===== config.mk =====
export PLATFORM = asap7
export DESIGN_NAME = accum_sequencer
export DESIGN_NICKNAME = d
export VERILOG_FILES = /design/src/rtl/accum_sequencer_pkg.sv /design/src/rtl/accum_sequencer_addsub.sv /design/src/rtl/accum_sequencer.sv
export SDC_FILE = /design/constraint.sdc
export NUM_CORES = 1
export LEC_CHECK = 0
export BUFFER_PORTS_ARGS = -buffer_cell BUFx2_ASAP7_75t_R
export CORE_UTILIZATION = 45
export CORNER = TC
export DETAILED_ROUTE_END_ITERATION = 6
export PLACE_DENSITY_LB_ADDON = 0.1
export SYNTH_ARGS = -nofsm -noshare
export SYNTH_HDL_FRONTEND = slang
export SYNTH_SLANG_ARGS = --single-unit

===== constraint.sdc =====
# times in ps, capacitances in fF
create_clock -name clock -period 1080 [get_ports clock]
set_input_delay 54 -clock clock [delete_from_list [all_inputs] [get_ports clock]]
set_output_delay 54 -clock clock [all_outputs]
set_load 10 [all_outputs]

===== src/rtl/accum_sequencer_pkg.sv =====
// Shared definitions for the accumulating add/sub sequencer: state encoding,
// default sizes, and the index-width helper.
package accum_sequencer_pkg;

    localparam int unsigned DEF_WIDTH = 8;
    localparam int unsigned DEF_NOPS  = 4;

    typedef enum logic [1:0] {
        ST_IDLE  = 2'b00,
        ST_LOAD  = 2'b01,
        ST_ACCUM = 2'b10,
        ST_DONE  = 2'b11
    } state_t;

    // Index width; never below one bit, so the counter always exists.
    function automatic int unsigned idx_width(input int unsigned n);
        return (n > 1) ? $clog2(n) : 1;
    endfunction

endpackage


===== src/rtl/accum_sequencer_addsub.sv =====
// Combinational signed adder/subtractor; subtraction adds the inverted
// operand with a carry-in of one.
module addsub_w
    import accum_sequencer_pkg::*;
#(
    parameter int unsigned WIDTH = DEF_WIDTH
) (
    input  logic [WIDTH-1:0] a,
    input  logic [WIDTH-1:0] b,
    input  logic             sub,
    output logic [WIDTH-1:0] sum,
    output logic             ovf
);

    logic [WIDTH-1:0] w_b_eff;

    assign w_b_eff = sub ? ~b : b;
    assign sum     = a + w_b_eff + WIDTH'(sub);

    // Overflow: both addend signs agree but the sum sign differs.
    assign ovf = (a[WIDTH-1] == w_b_eff[WIDTH-1]) && (sum[WIDTH-1] != a[WIDTH-1]);

endmodule


===== src/rtl/accum_sequencer.sv =====
// Sequential accumulator: captures NOPS operands plus an add/sub mask, then
// folds them left to right through one shared adder, one operand per cycle.
module accum_sequencer
    import accum_sequencer_pkg::*;
#(
    parameter int unsigned WIDTH = DEF_WIDTH,
    parameter int unsigned NOPS  = DEF_NOPS
) (
    input  logic                  clock,
    input  logic                  reset,
    input  logic                  start,
    input  logic [NOPS*WIDTH-1:0] ops,
    input  logic [NOPS-1:0]       sub_mask,
    output logic [WIDTH-1:0]      result,
    output logic                  busy,
    output logic                  done,
    output logic                  ovf
);

    localparam int unsigned     IDX_W    = idx_width(NOPS);
    localparam logic [IDX_W-1:0] LAST_IDX = IDX_W'(NOPS - 1);

    state_t                r_state;
    state_t                w_state_nxt;
    logic [NOPS*WIDTH-1:0] r_ops;
    logic [NOPS-1:0]       r_sub_mask;
    logic [IDX_W-1:0]      r_index;
    logic [WIDTH-1:0]      r_result;
    logic                  r_ovf;
    logic                  r_busy;
    logic                  r_done;

    logic                  w_accept;
    logic                  w_load;
    logic                  w_step;
    logic                  w_last;
    logic                  w_busy_nxt;
    logic                  w_done_nxt;
    logic [WIDTH-1:0]      w_operand;
    logic                  w_sub;
    logic [WIDTH-1:0]      w_sum;
    logic                  w_step_ovf;

    assign w_last = (r_index == LAST_IDX);

    // State register.
    always_ff @(posedge clock or posedge reset) begin
        if (reset) begin
            r_state <= ST_IDLE;
        end else begin
            r_state <= w_state_nxt;
        end
    end

    // Next-state logic; DONE accepts a new start just like IDLE.
    always_comb begin
        w_state_nxt = r_state;
        case (r_state)
            ST_IDLE:  if (start) w_state_nxt = ST_LOAD;
            ST_LOAD:  w_state_nxt = ST_ACCUM;
            ST_ACCUM: if (w_last) w_state_nxt = ST_DONE;
            ST_DONE:  w_state_nxt = start ? ST_LOAD : ST_IDLE;
            default:  w_state_nxt = ST_IDLE;
        endcase
    end

    // Datapath controls and next values of the registered status outputs.
    always_comb begin
        w_accept   = 1'b0;
        w_load     = 1'b0;
        w_step     = 1'b0;
        w_busy_nxt = 1'b0;
        w_done_nxt = 1'b0;
        w_accept   = ((r_state == ST_IDLE) || (r_state == ST_DONE)) && start;
        w_load     = (r_state == ST_LOAD);
        w_step     = (r_state == ST_ACCUM);
        w_busy_nxt = (w_state_nxt == ST_LOAD) || (w_state_nxt == ST_ACCUM);
        w_done_nxt = (w_state_nxt == ST_DONE);
    end

    // Operand and direction select; the index never exceeds NOPS-1.
    always_comb begin
        w_operand = '0;
        w_sub     = 1'b0;
        for (int i = 0; i < NOPS; i++) begin
            if (r_index == IDX_W'(i)) begin
                w_operand = r_ops[i*WIDTH +: WIDTH];
                w_sub     = (i != 0) && r_sub_mask[i];
            end
        end
    end

    addsub_w #(
        .WIDTH (WIDTH)
    ) u_addsub (
        .a   (r_result),
        .b   (w_operand),
        .sub (w_sub),
        .sum (w_sum),
        .ovf (w_step_ovf)
    );

    // Capture, load and accumulate; result holds outside LOAD/ACCUM.
    always_ff @(posedge clock or posedge reset) begin
        if (reset) begin
            r_ops      <= '0;
            r_sub_mask <= '0;
            r_index    <= '0;
            r_result   <= '0;
            r_ovf      <= 1'b0;
            r_busy     <= 1'b0;
            r_done     <= 1'b0;
        end else begin
            r_busy <= w_busy_nxt;
            r_done <= w_done_nxt;
            if (w_accept) begin
                r_ops      <= ops;
                r_sub_mask <= sub_mask;
                r_ovf      <= 1'b0;
                r_index    <= '0;
            end
            if (w_load) begin
                r_result <= r_ops[WIDTH-1:0];
                r_index  <= IDX_W'(1);
            end
            if (w_step) begin
                r_result <= w_sum;
                r_ovf    <= r_ovf | w_step_ovf;
                r_index  <= w_last ? '0 : r_index + 1'b1;
            end
        end
    end

    assign result = r_result;
    assign busy   = r_busy;
    assign done   = r_done;
    assign ovf    = r_ovf;

endmodule


Word-level counts from Yosys, hierarchy flattened
Cells that the tools add are included.
- logic and storage cells: 53
- bits of input ports: 39
- output and inout bits: 11
- register bits: 51
- equality and inequality tests: 11
- multiplexer cells: 20
- add/subtract/negate cells: 3
- bitwise operators: 2
- reductions and logical operators: 9
- operators with widths (cell ; number):
    $mux W8 ; 7
    $eq A2 B2 Y1 const B ; 6
    $mux W2 ; 6
    $add A8 B1 Y8 ; 1
    $add A8 B8 Y8 ; 1
    $not A8 Y8 ; 1
    $pmux W2 S4 ; 1
    $eq A2 B1 Y1 const B ; 3
    $mux W1 ; 6
    $logic_not A2 Y1 ; 2
    $reduce_bool A2 Y1 ; 2
    $reduce_bool A3 Y1 ; 1
    $add A2 B1 Y2 const B ; 1
    $logic_and A1 B1 Y1 ; 2
    $logic_or A1 B1 Y1 ; 2
    $eq A1 B1 Y1 ; 1
    $ne A1 B1 Y1 ; 1
    $or A1 B1 Y1 ; 1

Logic depth before layout (Yosys ltp)
Gate-level depths: netlist of run 1.
- depth after elaboration: 13
- gate-level depth with buffers: 14
- mapped depth without buffers: 12

Hierarchy
A second synthesis of run 1 with hierarchy kept.
- cells, all modules: 356
- area total of the unflattened synthesis: 51.205 µm²
- by module, submodules not included (module ; area each (µm²) ; sequential area each (µm²) ; cells each ; times used):
    accum_sequencer ; 40.037 ; 18.954 ; 261 ; 1
    addsub_w ; 11.168 ; 0.000 ; 95 ; 1

Least setup slack after synthesis of run 1
Ideal clock, no wire load.
- path type: reg2reg
- from: register r_result[4], in the netlist result[4]
- to: register r_result[6], in the netlist result[6]
- buffers on the path: 0
- setup time: 19.1 ps
- path slack: 647.2 ps
- period minus slack after synthesis: 432.8 ps
- data required time: 1060.9 ps
- data arrival time: 413.7 ps
- stages on the path, launching flop included: 12
- cell sequence: DFFASRHQNx1 INVx1 OA211x2 OR5x1 OA21x2 AOI22x1 NAND2x1 FAx1 XOR2x2 AND2x2 XNOR2x2 AO21x1
- cells in the longest elaborated chain, start to end: 3
- RTL lines (element ; RTL line ; text):
    start: declaration ; accum_sequencer.sv:28 ; logic [WIDTH-1:0] r_result;
    start signal: assignment ; accum_sequencer.sv:123 ; r_result <= r_ops[WIDTH-1:0];
    start signal: assignment ; accum_sequencer.sv:127 ; r_result <= w_sum;
    $add A8 B8 Y8 ; accum_sequencer_addsub.sv:18 ; assign sum = a + w_b_eff + WIDTH'(sub);
    $add A8 B1 Y8 ; accum_sequencer_addsub.sv:18 ;
    $mux W8 ; accum_sequencer.sv:126 ; if (w_step) begin
Every way passes these cells.
A chain may end at the register's enable or synchronous reset.

Final worst setup path of run 1
- from: register r_state[1]
- to: register r_ovf, in the netlist ovf
- cells in the longest elaborated chain, start to end: 4
- elaborated cells between the ends (all ways): 7
- classes of those cells: 2 x eq/ne; 1 x mux; 4 x reduce/logical
- RTL lines (element ; RTL line ; text):
    start: declaration ; accum_sequencer.sv:23 ; state_t r_state;
    start signal: assignment ; accum_sequencer.sv:51 ; r_state <= w_state_nxt;
    $eq A2 B2 Y1 / $logic_not A2 Y1 (equally long branches) ; accum_sequencer.sv:74 ; w_accept = ((r_state == ST_IDLE) || (r_state == ST_DONE)) && start;
    $logic_or A1 B1 Y1 ; accum_sequencer.sv:74 ;
    $logic_and A1 B1 Y1 ; accum_sequencer.sv:74 ;
    $reduce_bool A2 Y1 (no line) ; n/a ;
    end signal: assignment ; accum_sequencer.sv:128 ; r_ovf <= r_ovf | w_step_ovf;
    end: declaration ; accum_sequencer.sv:29 ; logic r_ovf;
Several ways; a longest one is shown, not always the timed one.

==> results.tsv, run 1 <==
stage	metric	value	unit
clock_tree	CTS Buf Count	5	
worst_setup_path	Crit path required time	1143	ps
synthesis	cells after synthesis	345	
sta	Slew @ Worst Pin	224.6	ps
sta	final-report setup violation count	0	
layout	most common cell after layout, fill and taps aside	BUFx2	
clock_tree	CTS H-tree lvls	2	
global_routing	global route total overflow	0	
die	row cnt	38	
worst_setup_path	most frequent cell on the critical path	INVx1	
synthesis	Post-Syn Area	48.65	um2
sta	Worst Clk Skew	6.884	ps
drt	Vias	3471	
job	max cap viols	0	
worst_setup_path	critical path, cell by cell	INVx1 -> AND2x2 -> OR2x2 -> INVx1 -> NAND2x1 -> BUFx3 -> AO32x1 -> OR4x1	
drt	First-pass DRT Iterations	3	
die	die area	153.7	um2
place	Buffers on Ports	48	
die	Initial Util	45.74	%
clock_tree	Worst-Skew Late Latency	60	ps
synthesis	area leader, netlist	DFFASRHQNx1	
worst_setup_path	Worst path max stage delay	123	ps
worst_setup_path	Worst Path Max Fanout	34	
drt	DRT iter0 DRCs	85	
sta	shortest period the worst path allows	601.6	ps
layout	Area Growth Syn to Fin	15.34	%
place	hpwl dp	715.8	um
min_path	min-delay worst type	in -> reg	
sta	max-slew violations	0	
layout	most frequent cells in the layout	BUFx2 (62), DFFASRHQNx1 (50), TIEHIx1 (50)	
global_routing	vias in the first global route	3227	
synthesis	Yosys cell types	40	
sta	Final Hold Fails	0	
drt	post-route ant nets	0	
clock_tree	CTS Root Cell	BUFx2	
synthesis	yosys warns	1	
layout	ANT cells	0	
sta	Final period util	55.70	%
worst_setup_path	Worst EP arrival	664	ps
synthesis	post-synthesis sequential area ratio	38.96	%
layout	ratio of cells with drive above 1 in the final layout	40.45	%
drt	post-DR wirelength/cell	1.888	um
die	Die W	12.40	um
drt	Via-to-Cell Ratio	6.727	
layout	Non-Filler Instances	516	
run_status	status	finished, final reports clean	
place	final weighted congestion in routability-driven placement	0.5519	
synthesis	largest cells by area after synthesis	DFFASRHQNx1 (39%), OA21x2 (8.8%), NAND2x1 (7.4%)	
global_routing	largest net degree at the start of global routing	51	
die	chip height	12.40	um
worst_setup_path	Crit-path slowest cell	DFFASRHQNx1	
clock_tree	CTS Sinks	50	
clock_tree	Max Root-Sink Buffers	2	
die	Boundary Pins	50	
die	Core Area	106.4	um2
drt	DRC violations left	0	
worst_setup_path	startpoint class of the critical path	flop	
sta	Hold Slack	4.904	ps
place	# placed instances	500	
clock_tree	Post-CTS Setup Bufs	0	
clock_tree	CTS tree	built	
sta	fmax	1.662	GHz
synthesis	Synth top area share	38.96	%
layout	nets	481	
clock_tree	clock-pin slew on the worst setup and hold paths	47	ps
synthesis	Yosys reg bits	50	
synthesis	Mapped Avg Cell Area	0.1410	um2
worst_setup_path	type of the worst setup path	reg -> reg	
global_routing	global-route wire length before repair	1.549	mm
sta	setup TNS after final layout	0	ps
drt	WL final	974	um
worst_setup_path	Crit. End Element	flop	
global_routing	All-Layer GR Usage	7.927	%
sta	unrepaired setup endpoints after global routing	false	
sta	relative max-transition margin	29.80	%
[repair_timing]
item	4_1_cts	5_1_grt
hold endpoints to repair	0	8
resized for setup	0	0
hold buffers	0	8
[per-layer routing]
layer  track usage (%)  part of all wire (%)  routed length (um)  vias to the layer above
M2               18.63                    42                 409                     1962
M5               2.205                   3.0                  29                        0
M3               15.72                    48                 467                      167
M4               2.368                   6.9                  67                       29
M6                   0                     0                   0                        0
M7                   0                     0                   0                        -
M1                   -                     -                   -                     1313
[synthesized netlist by cell type]
master       number
AO22x2            1
NAND2x1          41
AND5x1            2
AO221x1           4
AOI21x1           6
OA211x2          20
INVx2             2
TIEHIx1           1
AND4x1            2
AND2x2           15
BUFx6f            3
AND2x4            2
AO22x1            4
DFFASRHQNx1      50
OA21x2           42
OR3x2             1
MAJx2             3
BUFx12f           1
OR3x1             6
AO21x1           30
XNOR2x2          14
BUFx4f            1
NOR2x1           15
OAI21x1           5
AO21x2            1
OA31x2            1
FAx1              3
AOI22x1           5
AO211x2           5
NAND2x2           1
AOI211x1          1
BUFx2            15
INVx1            32
OR2x2             2
AO32x1            1
AND3x1            3
NOR3x1            1
OR4x1             1
XOR2x2            1
OR5x1             1
[sequential cells by signal, summed over array words and instances, names as in the netlist]
name        flops
r_sub_mask      3
r_index         2
r_state         2
busy            1
result          8
done            1
ovf             1
r_ops          32
[critical path, delay by kind of cell, from the launching register on]
family                 cells  cell delay [ps]
and+or+nand+nor            4              222
AOI/OAI and AO/OA          1               49
DFF                        1              123
buffers and inverters      3              199
[stage by stage]
stage | setup slack [ps] | cell area [um2] | util (%)
2_1_floorplan | 647.2 | 50.80 | -
3_3_place_gp | 482.6 | 54.79 | 51.51
3_5_place_dp | 479.7 | 54.79 | 51.51
4_1_cts | 476.3 | 55.54 | 52.21
5_1_grt | 449.4 | 56.12 | 52.75
6_report | 478.4 | 56.12 | 52.75
[logic make-up (layout without fill, tap and decap cells)]
group	Yosys count	after routing	share of synthesized area, %
AOI/OAI and AO/OA	126	126	29.37
and+or+nand+nor	93	93	17.53
buffers and inverters	54	100	7.042
DFF	50	50	38.96
xor gates and xnor gates	15	15	4.945
adders and majority gates	6	6	2.068
other	1	50	0.08990
[final timing paths]
check	from	end	slack (ps)	cells after the start
setup / recovery	r_state[1]	ovf	478	8
hold / removal	sub_mask[3]	r_sub_mask[3]	5	3
setup reg to reg	r_state[1]	ovf	478	8
hold reg to reg	r_sub_mask[3]	r_sub_mask[3]	61	1
max in group asynchronous	reset	result[4]	993	2
min in group asynchronous	reset	r_ops[27]	36	2
[layout make-up]
| cell class | instances | area [um2] |
|---|---|---|
| Inverter | 34 | 1.531 |
| Tap cell | 76 | 2.216 |
| Tie cell | 50 | 2.187 |
| Multi-Input combinational cell | 240 | 26.23 |
| Clock buffer | 7 | 0.6415 |
| Sequential cell | 50 | 18.95 |
| Fill cell | 610 | 50.26 |
| Timing Repair Buffer | 58 | 4.257 |
| Clock inverter | 1 | 0.1021 |
Power of run 1 is not shown: default switching activity piles up to over one toggle a cycle in this logic, so the estimate is an artifact.
==> run 2: changes to the inputs <==
ABC_AREA = 1   (was unset)
clock period = 505 ps   (was 1080 ps; I/O delays follow)
==> run 2 against run 1 <==
Global-route usage up 0.31 points. Core utilization up 3.9 points. Synthesized area up 1.9%. Sequential share of layout area down 2.5 points.
==> results.tsv, run 2 <==
stage	metric	value	unit	change
clock_tree	Max Root-Sink Buffers	2		unchanged
global_routing	vias in the first global route	3496		+8.3%
drt	Via-to-Cell Ratio	6.105		-9.2%
min_path	hold path startpoint	ops[19]		
layout	ANT cells	0		unchanged
global_routing	global route total overflow	0		unchanged
sta	Final Hold Fails	0		unchanged
layout	max reg flops	32		unchanged
worst_setup_path	worst r2r src	r_index[1]		
synthesis	asr flop ratio synth	100.0	%	unchanged
die	chip height	12.50	um	+0.81%
job	max cap viols	0		unchanged
clock_tree	clock-pin slew on the worst setup and hold paths	48	ps	about the same
drt	DRT iter0 DRCs	45		-47%
die	Initial Util	46.39	%	+0.65 points
synthesis	ys flop type	DFFASRHQNx1		
clock_tree	CTS resizes	0		unchanged
sta	fmax	2.165	GHz	+30%
sta	Slew @ Worst Pin	233.1	ps	+8.418 ps
synthesis	yosys warns	1		unchanged
power_and_ir_drop	Internal Power	0.0004879	W	
die	row cnt	38		unchanged
synthesis	Post-Syn Area	49.60	um2	+1.9%
synthesis	cells after synthesis	368		+6.7%
worst_setup_path	Worst EP arrival	505	ps	-160 ps
die	Boundary Pins	50		unchanged
synthesis	Yosys reg bits	50		unchanged
place	Buffers on Ports	48		unchanged
die	die area	156.2	um2	+1.6%
synthesis	post-synthesis sequential area ratio	38.21	%	-0.74 points
drt	WL final	981	um	+0.72%
drt	DR WL M4	71	um	+6.0%
worst_setup_path	Crit path required time	548	ps	-595 ps
worst_setup_path	Crit-path slowest cell	DFFASRHQNx1		
layout	Area Growth Syn to Fin	22.05	%	
sta	setup TNS after final layout	0	ps	unchanged
synthesis	Yosys cell types	30		-25%
power_and_ir_drop	register share of total power	24.5	%	
clock_tree	Worst-Skew Late Latency	59	ps	about the same
worst_setup_path	Critical Path Source	r_index[1]		
layout	nets	555		+15%
worst_setup_path	CP delay by family, top	simple AND/OR/NAND/NOR gates		
power_and_ir_drop	power share of the clock group	5.7	%	
worst_setup_path	Crit. End Element	flop		
drt	M3 WL	469	um	+0.43%
worst_setup_path	Buf/Inv on CP	1		-2
synthesis	area leader, netlist	DFFASRHQNx1		
global_routing	All-Layer GR Usage	8.242	%	+0.31 points
power_and_ir_drop	Combinational Power Share	69.8	%	
drt	First-pass DRT Iterations	3		unchanged
clock_tree	CTS Buf Count	5		unchanged
drt	post-route ant nets	0		unchanged
sta	Worst Clk Skew	6.316	ps	-0.5674 ps
worst_setup_path	Worst path max stage delay	105	ps	-17 ps
clock_tree	CTS tree	built		
layout	ratio of cells with drive above 1 in the final layout	30.16	%	-10 points
min_path	min-delay worst type	in -> reg		
sta	relative max-transition margin	27.17	%	-2.6 points
drt	Vias	3602		+3.8%
power_and_ir_drop	switching pwr	0.0005198	W	
place	hpwl dp	729.3	um	+1.9%
synthesis	Post-synth top cells	INVx1 (53), DFFASRHQNx1 (50), NOR2x1 (46), AO21x1 (44)		
synthesis	count leader, synth	INVx1		
clock_tree	CTS H-tree lvls	2		unchanged
run_status	status	finished, final reports clean		
worst_setup_path	critical path, cell by cell	BUFx3 -> NAND2x1 -> NOR2x1 -> NOR2x1 -> NAND2x1 -> NAND2x1 -> AOI21x1 -> NOR2x1 -> NOR2x1 -> AOI21x1 -> FAx1 -> AND3x1 -> AO221x1		
layout	most common cell after layout, fill and taps aside	BUFx2		
worst_setup_path	Worst Path Max Fanout	11		-68%
place	dpl ws	49.75	ps	-429.9 ps
clock_tree	CTS Sinks	50		unchanged
sta	Final period util	91.47	%	+36 points
worst_setup_path	most frequent cell on the critical path	NOR2x1		
synthesis	largest cells by area after synthesis	DFFASRHQNx1 (38%), NOR2x1 (8.1%), AO21x1 (7.8%)		
sta	Worst Setup Slack, final	43.09	ps	-435.3 ps
power_and_ir_drop	Pleak	38.32	nW	
drt	post-DR wirelength/cell	1.663	um	-12%
layout	largest reg by FF count	r_ops		
die	Core Area	106.9	um2	+0.52%
worst_setup_path	startpoint class of the critical path	flop		
global_routing	largest net degree at the start of global routing	51		unchanged
power_and_ir_drop	sw frac	51.58	%	
power_and_ir_drop	pwr dens	16650	nW/um2	
sta	shortest period the worst path allows	461.9	ps	-139.7 ps
power_and_ir_drop	worst ir drop on vdd	6.378	mV	
die	Die W	12.50	um	+0.81%
clock_tree	CTS Root Cell	BUFx2		
layout	most frequent cells in the layout	BUFx2 (105), INVx1 (52), DFFASRHQNx1 (50), TIEHIx1 (50), NOR2x1 (46)		
sta	final-report setup violation count	0		unchanged
place	final weighted congestion in routability-driven placement	0.5329		-3.4%
synthesis	Synth top area share	38.21	%	-0.74 points
global_routing	global-route wire length before repair	1.627	mm	+5.0%
sta	unrepaired setup endpoints after global routing	false		
sta	max-slew violations	0		unchanged
worst_setup_path	type of the worst setup path	reg -> reg		
synthesis	Mapped Avg Cell Area	0.1348	um2	-4.4%
drt	wire length on M2	411	um	+0.49%
drt	DRC violations left	0		unchanged
-- run 2: worst register-to-register path: cells and delay by family, from the launching register on --
family	cells	stage delay, ps
buffers and inverters	1	53
AND/OR/NAND/NOR	8	185
flip-flops	1	105
AO/OA/AOI/OAI	3	59
adder cells (fa/ha/maj)	1	43
-- run 2: power by group through the flow --
stage           clock, W  combinational [W]  sequential (W)
2_1_floorplan          0           0.000650        0.000243
4_1_cts        0.0000586           0.000707        0.000247
3_5_place_dp           0           0.000699        0.000252
6_report       0.0000575           0.000703        0.000247
5_1_grt        0.0000615           0.000741        0.000251
3_3_place_gp           0           0.000693        0.000251
-- run 2: kinds of logic after synthesis --
kind of cell    after synthesis  share of synthesized area (%)
simple gates                132                          27.45
fa+ha+maj                     3                          1.235
compound gates              104                          22.19
xor+xnor                      6                          1.940
flops                        50                          38.21
other cells                   1                        0.08818
buf+inv                      72                          8.877
-- run 2: timing repair --
| action | CTS | global route |
|---|---|---|
| setup buffers | 0 | 0 |
| hold buffers | 52 | 0 |
| endpoints found under the setup margin | 0 | 0 |
| endpoints found under the hold margin | 35 | 0 |
-- run 2: through the flow --
stage          hold slack (ps)  instances  utilization (%)  area (um2)  power [W]
6_report                 6.255        590            56.61       60.54   0.001008
3_5_place_dp             49.95        530            52.43       56.06  0.0009503
5_1_grt                  3.213        590            56.61       60.54   0.001054
4_1_cts                  3.603        590            56.61       60.54   0.001013
3_3_place_gp             49.84        530            52.43       56.06  0.0009448
2_1_floorplan            33.15        417                -       51.74  0.0008927
-- run 2: layer usage --
metal | share of wire (%) | up-vias | global-route usage, %
M1 | - | 1417 | -
M2 | 42 | 2005 | 20.11
M3 | 48 | 152 | 15.96
M4 | 7.2 | 28 | 2.251
M5 | 2.9 | 0 | 2.030
M6 | 0 | 0 | 0
M7 | 0 | - | 0
-- run 2: cell type report --
| type | instances | area, um2 |
|---|---|---|
| inverter | 57 | 2.654 |
| tap | 76 | 2.216 |
| timing repair buffer | 104 | 7.640 |
| clock inverter | 2 | 0.1458 |
| clock buffer | 6 | 0.5395 |
| multi-input combinational | 245 | 26.20 |
| sequential | 50 | 18.95 |
| tie | 50 | 2.187 |
| fill | 633 | 46.39 |
-- run 2: final timing paths --
path / slack [ps] / to / cells past startpoint
min: 6 / r_ops[19] / 4
max reg2reg: 43 / result[5] / 13
max: 43 / result[5] / 13
min reg2reg: 68 / ovf / 2
max in group asynchronous: 442 / result[5] / 2
min in group asynchronous: 10 / r_ops[17] / 2
Power figures use the tool's default switching activity.
